File: src/rtl/uart_rx_if.sv
// Receive-side bundle: serial line in, byte stream out with valid/ready and status pulses.
interface uart_rx_if;
    logic       serial_in;
    logic       rx_ready;
    logic [7:0] rx_data;
    logic       rx_valid;
    logic       frame_err;
    logic       overrun;
    logic       rx_busy;

    modport master (
        input  serial_in,
        input  rx_ready,
        output rx_data,
        output rx_valid,
        output frame_err,
        output overrun,
        output rx_busy
    );

    modport slave (
        output serial_in,
        output rx_ready,
        input  rx_data,
        input  rx_valid,
        input  frame_err,
        input  overrun,
        input  rx_busy
    );
endinterface

File: src/rtl/uart_rx.sv
// 8N1 UART receiver: mid-bit sampling off a synchronized line, valid/ready output
// holding one byte, with frame-error and overrun pulses.
module uart_rx #(
    parameter int unsigned BAUD_DIV = 16
) (
    input  logic     clk,
    input  logic     rst,
    uart_rx_if.master bus
);

    localparam int unsigned CNT_W = 13;
    localparam int unsigned HALF  = BAUD_DIV / 2;
    localparam logic [CNT_W-1:0] HALF_LAST = CNT_W'(HALF - 1);
    localparam logic [CNT_W-1:0] BIT_LAST  = CNT_W'(BAUD_DIV - 1);

    typedef enum logic [2:0] {
        IDLE,
        START,
        DATA,
        STOP,
        WAIT_HIGH
    } state_t;

    state_t           state, state_next;
    logic [CNT_W-1:0] cnt, cnt_next;
    logic [2:0]       idx, idx_next;
    logic [7:0]       shift, shift_next;
    logic [7:0]       data_next;
    logic             valid_next;
    logic             ferr_next;
    logic             ovr_next;
    logic             busy_next;
    logic             sync1, s_in, s_prev;

    // Two-flop synchronizer plus one delayed copy for falling-edge detection
    always_ff @(posedge clk or posedge rst) begin
        if (rst) begin
            sync1  <= 1'b1;
            s_in   <= 1'b1;
            s_prev <= 1'b1;
        end else begin
            sync1  <= bus.serial_in;
            s_in   <= sync1;
            s_prev <= s_in;
        end
    end

    always_ff @(posedge clk or posedge rst) begin
        if (rst) begin
            state         <= IDLE;
            cnt           <= '0;
            idx           <= '0;
            shift         <= '0;
            bus.rx_data   <= '0;
            bus.rx_valid  <= 1'b0;
            bus.frame_err <= 1'b0;
            bus.overrun   <= 1'b0;
            bus.rx_busy   <= 1'b0;
        end else begin
            state         <= state_next;
            cnt           <= cnt_next;
            idx           <= idx_next;
            shift         <= shift_next;
            bus.rx_data   <= data_next;
            bus.rx_valid  <= valid_next;
            bus.frame_err <= ferr_next;
            bus.overrun   <= ovr_next;
            bus.rx_busy   <= busy_next;
        end
    end

    always_comb begin
        state_next = state;
        cnt_next   = cnt;
        idx_next   = idx;
        shift_next = shift;
        data_next  = bus.rx_data;
        valid_next = bus.rx_valid & ~bus.rx_ready;
        ferr_next  = 1'b0;
        ovr_next   = 1'b0;

        unique case (state)
            IDLE: begin
                if (s_prev && !s_in) begin
                    state_next = START;
                    cnt_next   = '0;
                end
            end
            START: begin
                if (cnt == HALF_LAST) begin
                    cnt_next = '0;
                    idx_next = '0;
                    // A line already back high at mid start bit is a glitch
                    state_next = s_in ? IDLE : DATA;
                end else begin
                    cnt_next = cnt + CNT_W'(1);
                end
            end
            DATA: begin
                if (cnt == BIT_LAST) begin
                    cnt_next   = '0;
                    shift_next = {s_in, shift[7:1]};
                    idx_next   = idx + 3'd1;
                    if (idx == 3'd7) begin
                        state_next = STOP;
                    end
                end else begin
                    cnt_next = cnt + CNT_W'(1);
                end
            end
            STOP: begin
                if (cnt == BIT_LAST) begin
                    cnt_next = '0;
                    if (s_in) begin
                        state_next = IDLE;
                        // Load when the slot is free or being emptied this very cycle
                        if (!bus.rx_valid || bus.rx_ready) begin
                            data_next  = shift;
                            valid_next = 1'b1;
                        end else begin
                            ovr_next = 1'b1;
                        end
                    end else begin
                        ferr_next  = 1'b1;
                        state_next = WAIT_HIGH;
                    end
                end else begin
                    cnt_next = cnt + CNT_W'(1);
                end
            end
            WAIT_HIGH: begin
                if (s_in) begin
                    state_next = IDLE;
                end
            end
            default: begin
                state_next = IDLE;
            end
        endcase

        busy_next = (state_next != IDLE);
    end

endmodule

File: src/flat_wrapper.sv
// flat-port wrapper written by rule: the top's interface ports become plain ports
module uart_rx_flat 
#(
    parameter int unsigned BAUD_DIV = 16
)
  (clk, rst, bus_serial_in, bus_rx_ready, bus_rx_data, bus_rx_valid, bus_frame_err, bus_overrun, bus_rx_busy);
  uart_rx_if bus_i ();
  input  logic clk;
  input  logic rst;
  input wire logic [$bits(bus_i.serial_in)-1:0] bus_serial_in;
  input wire logic [$bits(bus_i.rx_ready)-1:0] bus_rx_ready;
  output wire logic [$bits(bus_i.rx_data)-1:0] bus_rx_data;
  output wire logic [$bits(bus_i.rx_valid)-1:0] bus_rx_valid;
  output wire logic [$bits(bus_i.frame_err)-1:0] bus_frame_err;
  output wire logic [$bits(bus_i.overrun)-1:0] bus_overrun;
  output wire logic [$bits(bus_i.rx_busy)-1:0] bus_rx_busy;
  assign bus_i.serial_in = bus_serial_in;
  assign bus_i.rx_ready = bus_rx_ready;
  assign bus_rx_data = bus_i.rx_data;
  assign bus_rx_valid = bus_i.rx_valid;
  assign bus_frame_err = bus_i.frame_err;
  assign bus_overrun = bus_i.overrun;
  assign bus_rx_busy = bus_i.rx_busy;
  uart_rx #(.BAUD_DIV(BAUD_DIV)) u_core (.clk(clk), .rst(rst), .bus(bus_i));
endmodule
File: config.mk
export PLATFORM = asap7
export DESIGN_NAME = uart_rx_flat
export DESIGN_NICKNAME = d
export VERILOG_FILES = /design/src/rtl/uart_rx_if.sv /design/src/rtl/uart_rx.sv /design/src/flat_wrapper.sv
export SDC_FILE = /design/constraint.sdc
export NUM_CORES = 1
export LEC_CHECK = 0
export ABC_CLOCK_PERIOD_IN_PS = 450
export BUFFER_PORTS_ARGS = -buffer_cell BUFx4_ASAP7_75t_R
export CAP_MARGIN = 20
export CORE_UTILIZATION = 45
export CORNER = WC
export DETAILED_ROUTE_END_ITERATION = 10
export GPL_TIMING_DRIVEN = 0
export PLACE_DENSITY = 0.64
export SLEW_MARGIN = 20
export SYNTH_ARGS = -nofsm -noshare
export SYNTH_HDL_FRONTEND = slang
export SYNTH_SLANG_ARGS = --single-unit
File: constraint.sdc
# times in ps, capacitances in fF
create_clock -name clk -period 450 [get_ports clk]
set_input_delay 22.5 -clock clk [delete_from_list [all_inputs] [get_ports clk]]
set_output_delay 22.5 -clock clk [all_outputs]
set_load 5 [all_outputs]
**Word level (Yosys, flattened, before mapping)**

Index checks and enable logic that the tools add are counted.

- $add $sub $neg: 2
- Equality and inequality tests: 10
- Muxes and demuxes: 27
- Bitwise logic cells: 2
- Reductions and logical operators: 13

Operators with widths:

| operator | number |
|---|---|
| $mux W13 | 3 |
| $pmux W13 S3 | 1 |
| $mux W3 | 9 |
| $pmux W3 S5 | 1 |
| $add A13 B1 Y13 const B | 1 |
| $eq A13 B3 Y1 const B | 1 |
| $eq A13 B4 Y1 const B | 1 |
| $mux W1 | 11 |
| $eq A3 B2 Y1 const B | 2 |
| $eq A3 B3 Y1 const B | 2 |
| $ne A2 B1 Y1 const B | 3 |
| $pmux W3 S2 | 1 |
| $reduce_bool A3 Y1 | 2 |
| $reduce_and A2 Y1 | 2 |
| $reduce_and A4 Y1 | 1 |
| $add A3 B1 Y3 const B | 1 |
| $eq A3 B1 Y1 const B | 1 |
| $logic_not A3 Y1 | 1 |
| $reduce_and A3 Y1 | 1 |
| $logic_not A1 Y1 | 2 |
| $mux W2 | 1 |
| $reduce_bool A2 Y1 | 1 |
| $reduce_or A2 Y1 | 1 |
| $and A1 B1 Y1 | 1 |
| other kinds (3) | 3 |

- Bits in registers: 42
- Input bits: 4
- Output and inout bits: 12
- Logic and storage cells: 66

**Depth between registers and ports, before layout**

Gate-level depths: netlist of run 1.

- Depth in word-level cells: 6
- Depth in mapped cells: 8

**Least setup slack after synthesis of run 1**

OpenSTA, ideal clock, no wires.

- Path kind: register -> register
- Start: register u_core.cnt[1]
- End: register u_core.cnt[9]
- Arrival: 435.4 ps
- Data required time: 417.5 ps
- Slack: -17.9 ps
- Cell stages (with the launch flop): 8
- Cells stage by stage: DFFASRHQNx1 -> OR4x1 -> OR5x1 -> OR3x1 -> BUFx6f -> OAI21x1 -> OA211x2 -> BUFx6f

- Word-level cells in the longest chain between the ends: 3
- Elaborated cells on any way between the ends: 6
- Those cells by class: 1 x add/sub; 2 x eq/ne; 3 x mux

RTL lines:

| what | RTL line | text |
|---|---|---|
| start: declaration | uart_rx.sv:25 | `logic [CNT_W-1:0] cnt, cnt_next;` |
| start signal: assignment | uart_rx.sv:61 | `cnt <= cnt_next;` |
| $add A13 B1 Y13 (tied with other cells) | uart_rx.sv:96, uart_rx.sv:108, uart_rx.sv:128 |  |
| $mux W13, on equally long branches | uart_rx.sv:90, uart_rx.sv:100, uart_rx.sv:112 |  |
| $pmux W13 S3 (*) | uart_rx.sv:82 | `unique case (state)` |

Mark *: on every way between the ends. The rest lies on a longest branch, timed or not.
A chain may end at the register's enable or synchronous reset.

**Final worst setup path of run 1**

- Start: register u_core.cnt[0]
- End: register u_core.cnt[9]

The elaborated chain is that of the path after synthesis.

==> results.sh, run 1 <==
export IMPL_violations="setup timing"
export IMPL_clockBufferDepth=2
export IMPL_fin_skew_ps=9.29
export IMPL_arrival_ps=512
export IMPL_drt_iter0_markers=101
export IMPL_static_leakage_power_nw=445
export IMPL_postSynthAreaPerCell_um2=0.150
export IMPL_drive_gt1_share_pct=32.1
export IMPL_worstSetupStartpointType="flip-flop"
export IMPL_status="finished with violations"
export IMPL_path_buf_inv=3
export IMPL_fin_crit_sh_pct=101
export IMPL_fp_dieArea_um2=107
export IMPL_cpPeakStageDelay_ps=103
export IMPL_area_delta_synth_final_pct=24.6
export IMPL_gr_usage_all_layers_pct=6.06
export IMPL_vdd_drop_max_mv=1.86
export IMPL_syn_inst=208
export IMPL_netlist_area_um2=31.2
export IMPL_post_place_ws_ps=-20.2
export IMPL_rsz0062_at_grt="yes"
export IMPL_gp_congestion=0.509
export IMPL_ys_flop_type="DFFASRHQNx1"
export IMPL_end_kind="flip-flop"
export IMPL_num_rows=30
export IMPL_cts_sinks=42
export IMPL_grt_max_degree=17
export IMPL_synth_warnings=1
export IMPL_min_period_ps=452
export IMPL_cts_tree="built"
export IMPL_crit_chain="BUFx6f, OR4x1, OR5x1, OR3x1, BUFx6f, OAI21x1, OA211x2, BUFx6f"
export IMPL_first_pass_iters=3
export IMPL_synthDistinctLibCells=26
export IMPL_critPathMaxFanout=6
export IMPL_fin_ws_ps=-2.44
export IMPL_io_pin_count=16
export IMPL_fp_dieW_um=10.3
export IMPL_cts_root_buf="BUFx2"
export IMPL_maxSlewViolCount=0
export IMPL_worst_slew_pin_slew_ps=134
export IMPL_cts_buffers=5
export IMPL_fin_cells=353
export IMPL_dr_total_vias=2088
export IMPL_ys_seq_area_share_pct=51.0
export IMPL_synth_seq_cells=42
export IMPL_clk_pin_slew_ps=57
export IMPL_path_class="reg -> reg"
export IMPL_route_detailed_drc=0
export IMPL_io_buffers=15
export IMPL_grt_overflow=0
export IMPL_die_h_um=10.3
export IMPL_dpl_hpwl_um=356
export IMPL_mostFrequentLayoutCells="DFFASRHQNx1 (42), TIEHIx1 (42), BUFx2 (24)"
export IMPL_cp_top_family="simple AND/OR/NAND/NOR gates"
export IMPL_holdWs_ps=21.5
export IMPL_start_util_pct=46.7
export IMPL_core_area_um2=66.9
export IMPL_layout_nets=296
export IMPL_viasPerCell=5.92
export IMPL_slew_headroom_pct=58.2
export IMPL_critPathSlowestCell="DFFASRHQNx1"
export IMPL_maxCapViolCount=0
export IMPL_powerDensity_nw_per_um2=5750
export IMPL_hold_viol_final=0
export IMPL_grt_pass1_wl_um=852
export IMPL_grt_pass1_vias=1901
export IMPL_ant_nets=0
export IMPL_async_reset_ff_share_pct=100
export IMPL_crit_required_ps=510
export IMPL_placed_cells=326
export IMPL_wl_per_cell_um=1.41
export IMPL_fmax_ghz=2.21
export IMPL_routed_wl_um=496
export IMPL_n_antenna_cell=0
export IMPL_insertion_delay_ps=83
export IMPL_hold_class="in -> reg"
export IMPL_setup_violations=2
export IMPL_cpMostUsedCell="BUFx6f"
export IMPL_htreeDepth=2
cells in the mapped netlist, types with 5 or more instances:
master       number  area (µm²)
OR2x2             5       0.437
INVx1            26        1.14
OR3x1            10       0.875
OR4x1             6       0.612
OAI21x1          11        1.28
AND2x2           21        1.84
OA21x2            5       0.510
NAND2x1           8       0.700
NOR2x1            8       0.700
AOI21x1          16        1.87
DFFASRHQNx1      42        15.9
AO21x1            6       0.525
AND3x1           13        1.14
sequential cells by signal (all words and copies together), names as in the netlist:
name and cells:
u_core.s_prev 1, u_core.sync1 1, u_core.bus.rx_busy 1, u_core.s_in 1, u_core.bus.rx_valid 1, u_core.bus.rx_data 8, u_core.bus.frame_err 1, u_core.cnt 13
u_core.idx 3, u_core.state 3, u_core.bus.overrun 1, u_core.shift 8
final timing paths:
kind | start | to | slack (ps) | depth (start not counted)
min in group asynchronous | rst | u_core.cnt[9]$_DFFE_PP0P_ | 31 | 5
worst min-delay path | bus_serial_in | u_core.sync1$_DFF_PP1_ | 21 | 4
worst min register to register | u_core.sync1$_DFF_PP1_ | u_core.s_in$_DFF_PP1_ | 67 | 1
worst max-delay path | u_core.cnt[0]$_DFFE_PP0P_ | u_core.cnt[9]$_DFFE_PP0P_ | -2 | 8
max in group asynchronous | rst | u_core.s_prev$_DFF_PP1_ | 310 | 6
worst max register to register | u_core.cnt[0]$_DFFE_PP0P_ | u_core.cnt[9]$_DFFE_PP0P_ | -2 | 8
cell families after synthesis:
kind of cell,synth area share (%)
AND/OR/NAND/NOR,24.9
buffers and inverters,6.72
flip-flops,51.0
AO/OA/AOI/OAI,15.7
XOR/XNOR,1.54
other,0.140
final cells by class:
class	count	area, µm²
fill	354	28.0
sequential	42	15.9
multi-input combinational	130	13.2
timing repair buffer	36	3.35
tie	42	1.84
tap	60	1.75
inverter	26	1.20
buffer	9	0.991
clock buffer	6	0.539
clock inverter	2	0.146
metal layers:
layer	track usage [%]	wire (µm)	vias to the layer above
M3	12.6	257	89
M6	0	0	0
M4	1.95	31	13
M7	0	0	-
M1	-	-	825
M2	13.0	195	1161
M5	1.87	12	0
tightest hold or removal path, stage by stage:
cell and delay [ps]:
BUFx2 23, BUFx2 26, BUFx4 37, BUFx2 28
per-stage QoR:
stage	cell area [µm²]	util (%)	power (mW)	setup TNS (ps)
after floorplan	33.0	-	0.157	-7.10
after global placement	36.3	54.2	0.170	-43.4
after detailed placement	36.7	54.9	0.171	-53.1
after CTS	38.7	57.8	0.224	-8.65
after global routing	38.9	58.1	0.232	-38.9
final	38.9	58.1	0.223	-3.29
power breakdown:
group / internal (mW) / leakage, nW / switching, mW
registers: 0.0767 / 91.7 / 0.00719
logic: 0.0437 / 343 / 0.0506
clock network: 0.0163 / 10.1 / 0.0285
total: 0.137 / 445 / 0.0863
repair_timing:
item / 4_1_cts / 5_1_grt
gates resized for setup: 1 / 3
hold endpoints to repair: 15 / 1
cloned: 0 / 0
hold buffers: 7 / 1
pin swaps: 2 / 2
setup endpoints to repair: 7 / 6
setup buffers: 10 / 1
Note: power is estimated with default switching activity, not from simulation.
==> run 2, diff against run 1 <==
--- a/config.mk
+++ b/config.mk
@@ -8,8 +8,10 @@
 export ABC_CLOCK_PERIOD_IN_PS = 450
 export BUFFER_PORTS_ARGS = -buffer_cell BUFx4_ASAP7_75t_R
 export CAP_MARGIN = 20
+export CORE_MARGIN = 0.5
 export CORE_UTILIZATION = 45
 export CORNER = WC
+export CTS_BUF_LIST = BUFx8_ASAP7_75t_R
 export DETAILED_ROUTE_END_ITERATION = 10
 export GPL_TIMING_DRIVEN = 0
 export PLACE_DENSITY = 0.64
==> run 2 against run 1 <==
Compared with the run above:
- the flow now finishes without violations
- flip-flop and latch count unchanged
- worst hold slack worse by 19 ps
- non-clock buffer count fell by 2
- worst setup slack better by 11 ps
- register-to-register slack better by 11 ps
- core utilization is 0.24 points higher
- count of clock-buffer cells in the layout fell by 1
- total power increased by 9.2%
- critical path depth decreased by 1
- sequential share of layout area down 0.17 points
==> results.sh, run 2 (same netlist as run 1, synthesis figures left out) <==
export IMPL_powerDensity_nw_per_um2=6250
export IMPL_cts_tree="built"
export IMPL_arrival_ps=481
export IMPL_largest_reg_flops=13
export IMPL_num_rows=30
export IMPL_cts_sinks=42
export IMPL_n_antenna_cell=0
export IMPL_grt_pass1_wl_um=841
export IMPL_io_buffers=15
export IMPL_cts_root_buf="BUFx8"
export IMPL_grt_overflow=0
export IMPL_maxCapViolCount=0
export IMPL_worstRegToRegCells=7
export IMPL_viasPerCell=5.94
export IMPL_layout_nets=294
export IMPL_end_kind="flip-flop"
export IMPL_io_pin_count=16
export IMPL_grt_max_degree=25
export IMPL_hold_class="in -> reg"
export IMPL_wl_per_cell_um=1.38
export IMPL_fin_crit_sh_pct=98.1
export IMPL_route_detailed_drc=0
export IMPL_r2r_end="u_core.cnt[8]$_DFFE_PP0P_"
export IMPL_drive_gt1_share_pct=31.6
export IMPL_area_delta_synth_final_pct=25.1
export IMPL_slew_headroom_pct=58.6
export IMPL_placed_cells=325
export IMPL_holdWs_ps=2.57
export IMPL_rsz0062_at_grt="yes"
export IMPL_largestRegisters="u_core.cnt: 13 flops, u_core.bus.rx_data: 8 flops, u_core.shift: 8 flops"
export IMPL_path_class="reg -> reg"
export IMPL_drt_iter0_markers=53
export IMPL_placed_area_um2=36.7
export IMPL_grt_pass1_vias=1951
export IMPL_r2r_start="u_core.cnt[0]$_DFFE_PP0P_"
export IMPL_fmax_ghz=2.27
export IMPL_fin_cells=351
export IMPL_start_util_pct=46.7
export IMPL_static_leakage_power_nw=440
export IMPL_fp_dieArea_um2=87.0
export IMPL_wl_m2_um=196
export IMPL_dpl_hpwl_um=340
export IMPL_gp_congestion=0.503
export IMPL_first_pass_iters=2
export IMPL_cts_buffers=5
export IMPL_r2r_setup_slack_ps=9
export IMPL_core_area_um2=66.9
export IMPL_route_m3_wl_um=247
export IMPL_htreeDepth=2
export IMPL_fp_dieW_um=9.33
export IMPL_finalPower_mw=0.244
export IMPL_route_m4_wl_um=30
export IMPL_worstSetupStartpointType="flip-flop"
export IMPL_status="complete, no violations"
export IMPL_design_area_um2=39.1
export IMPL_gr_usage_all_layers_pct=7.49
export IMPL_largest_register="u_core.cnt"
export IMPL_ant_nets=0
export IMPL_insertion_delay_ps=68
export IMPL_mostFrequentLayoutCells="DFFASRHQNx1 (42), TIEHIx1 (42), INVx1 (24)"
export IMPL_min_period_ps=441
export IMPL_crit_required_ps=489
export IMPL_min_from="bus_rx_ready"
export IMPL_setup_violations=0
export IMPL_critPathMaxFanout=6
export IMPL_clockBufferDepth=2
export IMPL_hold_viol_final=0
export IMPL_maxSlewViolCount=0
export IMPL_hold_path_end="u_core.bus.rx_valid$_DFF_PP0_"
export IMPL_holdPathStages=3
export IMPL_fin_skew_ps=3.45
export IMPL_worst_slew_pin_slew_ps=132
export IMPL_dr_total_vias=2084
export IMPL_vdd_drop_max_mv=1.98
export IMPL_clk_pin_slew_ps=23
export IMPL_finalSetupTns_ps=0
export IMPL_die_h_um=9.33
export IMPL_routed_wl_um=483
==> run 2: cell types whose count changed in the layout (fill, tap and decap cells not counted), moves of 2 or more <==
| cell | delta |
|---|---|
| BUFx6f | -2 |
| BUFx8 | +4 |
| BUFx2 | -2 |
| BUFx10 | -2 |
| BUFx3 | -2 |
==> run 2: what timing repair did <==
| item | CTS | global route |
|---|---|---|
| hold buffers | 3 | 0 |
| gates resized for setup | 0 | 3 |
| endpoints found under the setup margin | 4 | 13 |
| hold endpoints to repair | 19 | 0 |
| pin swaps | 1 | 3 |
| setup buffers | 12 | 5 |
==> run 2: power breakdown <==
group          leakage, nW  internal, mW  switching [mW]
sequential            91.7        0.0773         0.00664
clock                 19.0        0.0312          0.0292
combinational          330        0.0462          0.0530
==> run 2: layout make-up <==
type	instances	area [µm²]
Fill cell	369	27.9
Sequential cell	42	15.9
Multi-Input combinational cell	130	13.3
Timing Repair Buffer	36	3.32
Tie cell	42	1.84
Tap cell	60	1.75
Inverter	26	1.18
Clock buffer	5	0.875
Buffer	7	0.685
Clock inverter	3	0.190
==> run 2: how the worst max path moves through the flow <==
stage                                endpoint  slack [ps]  cells after the start                 startpoint
floorplan           u_core.cnt[9]$_DFFE_PP0P_          -4                      8  u_core.cnt[0]$_DFFE_PP0P_
global placement    u_core.cnt[9]$_DFFE_PP0P_         -17                      7  u_core.cnt[1]$_DFFE_PP0P_
detailed placement  u_core.cnt[9]$_DFFE_PP0P_         -18                      7  u_core.cnt[1]$_DFFE_PP0P_
CTS                 u_core.idx[2]$_DFFE_PP0P_          -3                      7  u_core.cnt[2]$_DFFE_PP0P_
global route        u_core.cnt[8]$_DFFE_PP0P_        -0.5                      7  u_core.cnt[0]$_DFFE_PP0P_
finish              u_core.cnt[8]$_DFFE_PP0P_           9                      7  u_core.cnt[0]$_DFFE_PP0P_
==> run 2: per-layer routing <==
layer	track usage, %	vias to the layer above	part of all wire (%)
M1	-	820	-
M3	15.7	73	51
M7	0	-	0
M6	0	0	0
M2	16.6	1181	41
M5	1.96	0	1.7
M4	2.30	10	6.2
==> run 2: through the flow <==
stage	utilization [%]	worst slack (ps)
6_report	58.4	8.57
5_1_grt	58.4	-0.485
4_1_cts	58.0	-3.31
3_5_place_dp	54.8	-18.0
3_3_place_gp	54.2	-16.7
2_1_floorplan	-	-4.30
==> run 2: worst max-delay path: stages, from the launching register on <==
cell and delay [ps]:
DFFASRHQNx1 93, BUFx6f 35, OR4x1 56, OR5x1 68
OR3x1 52, BUFx6f 32, XOR2x2 48, AND2x2 28
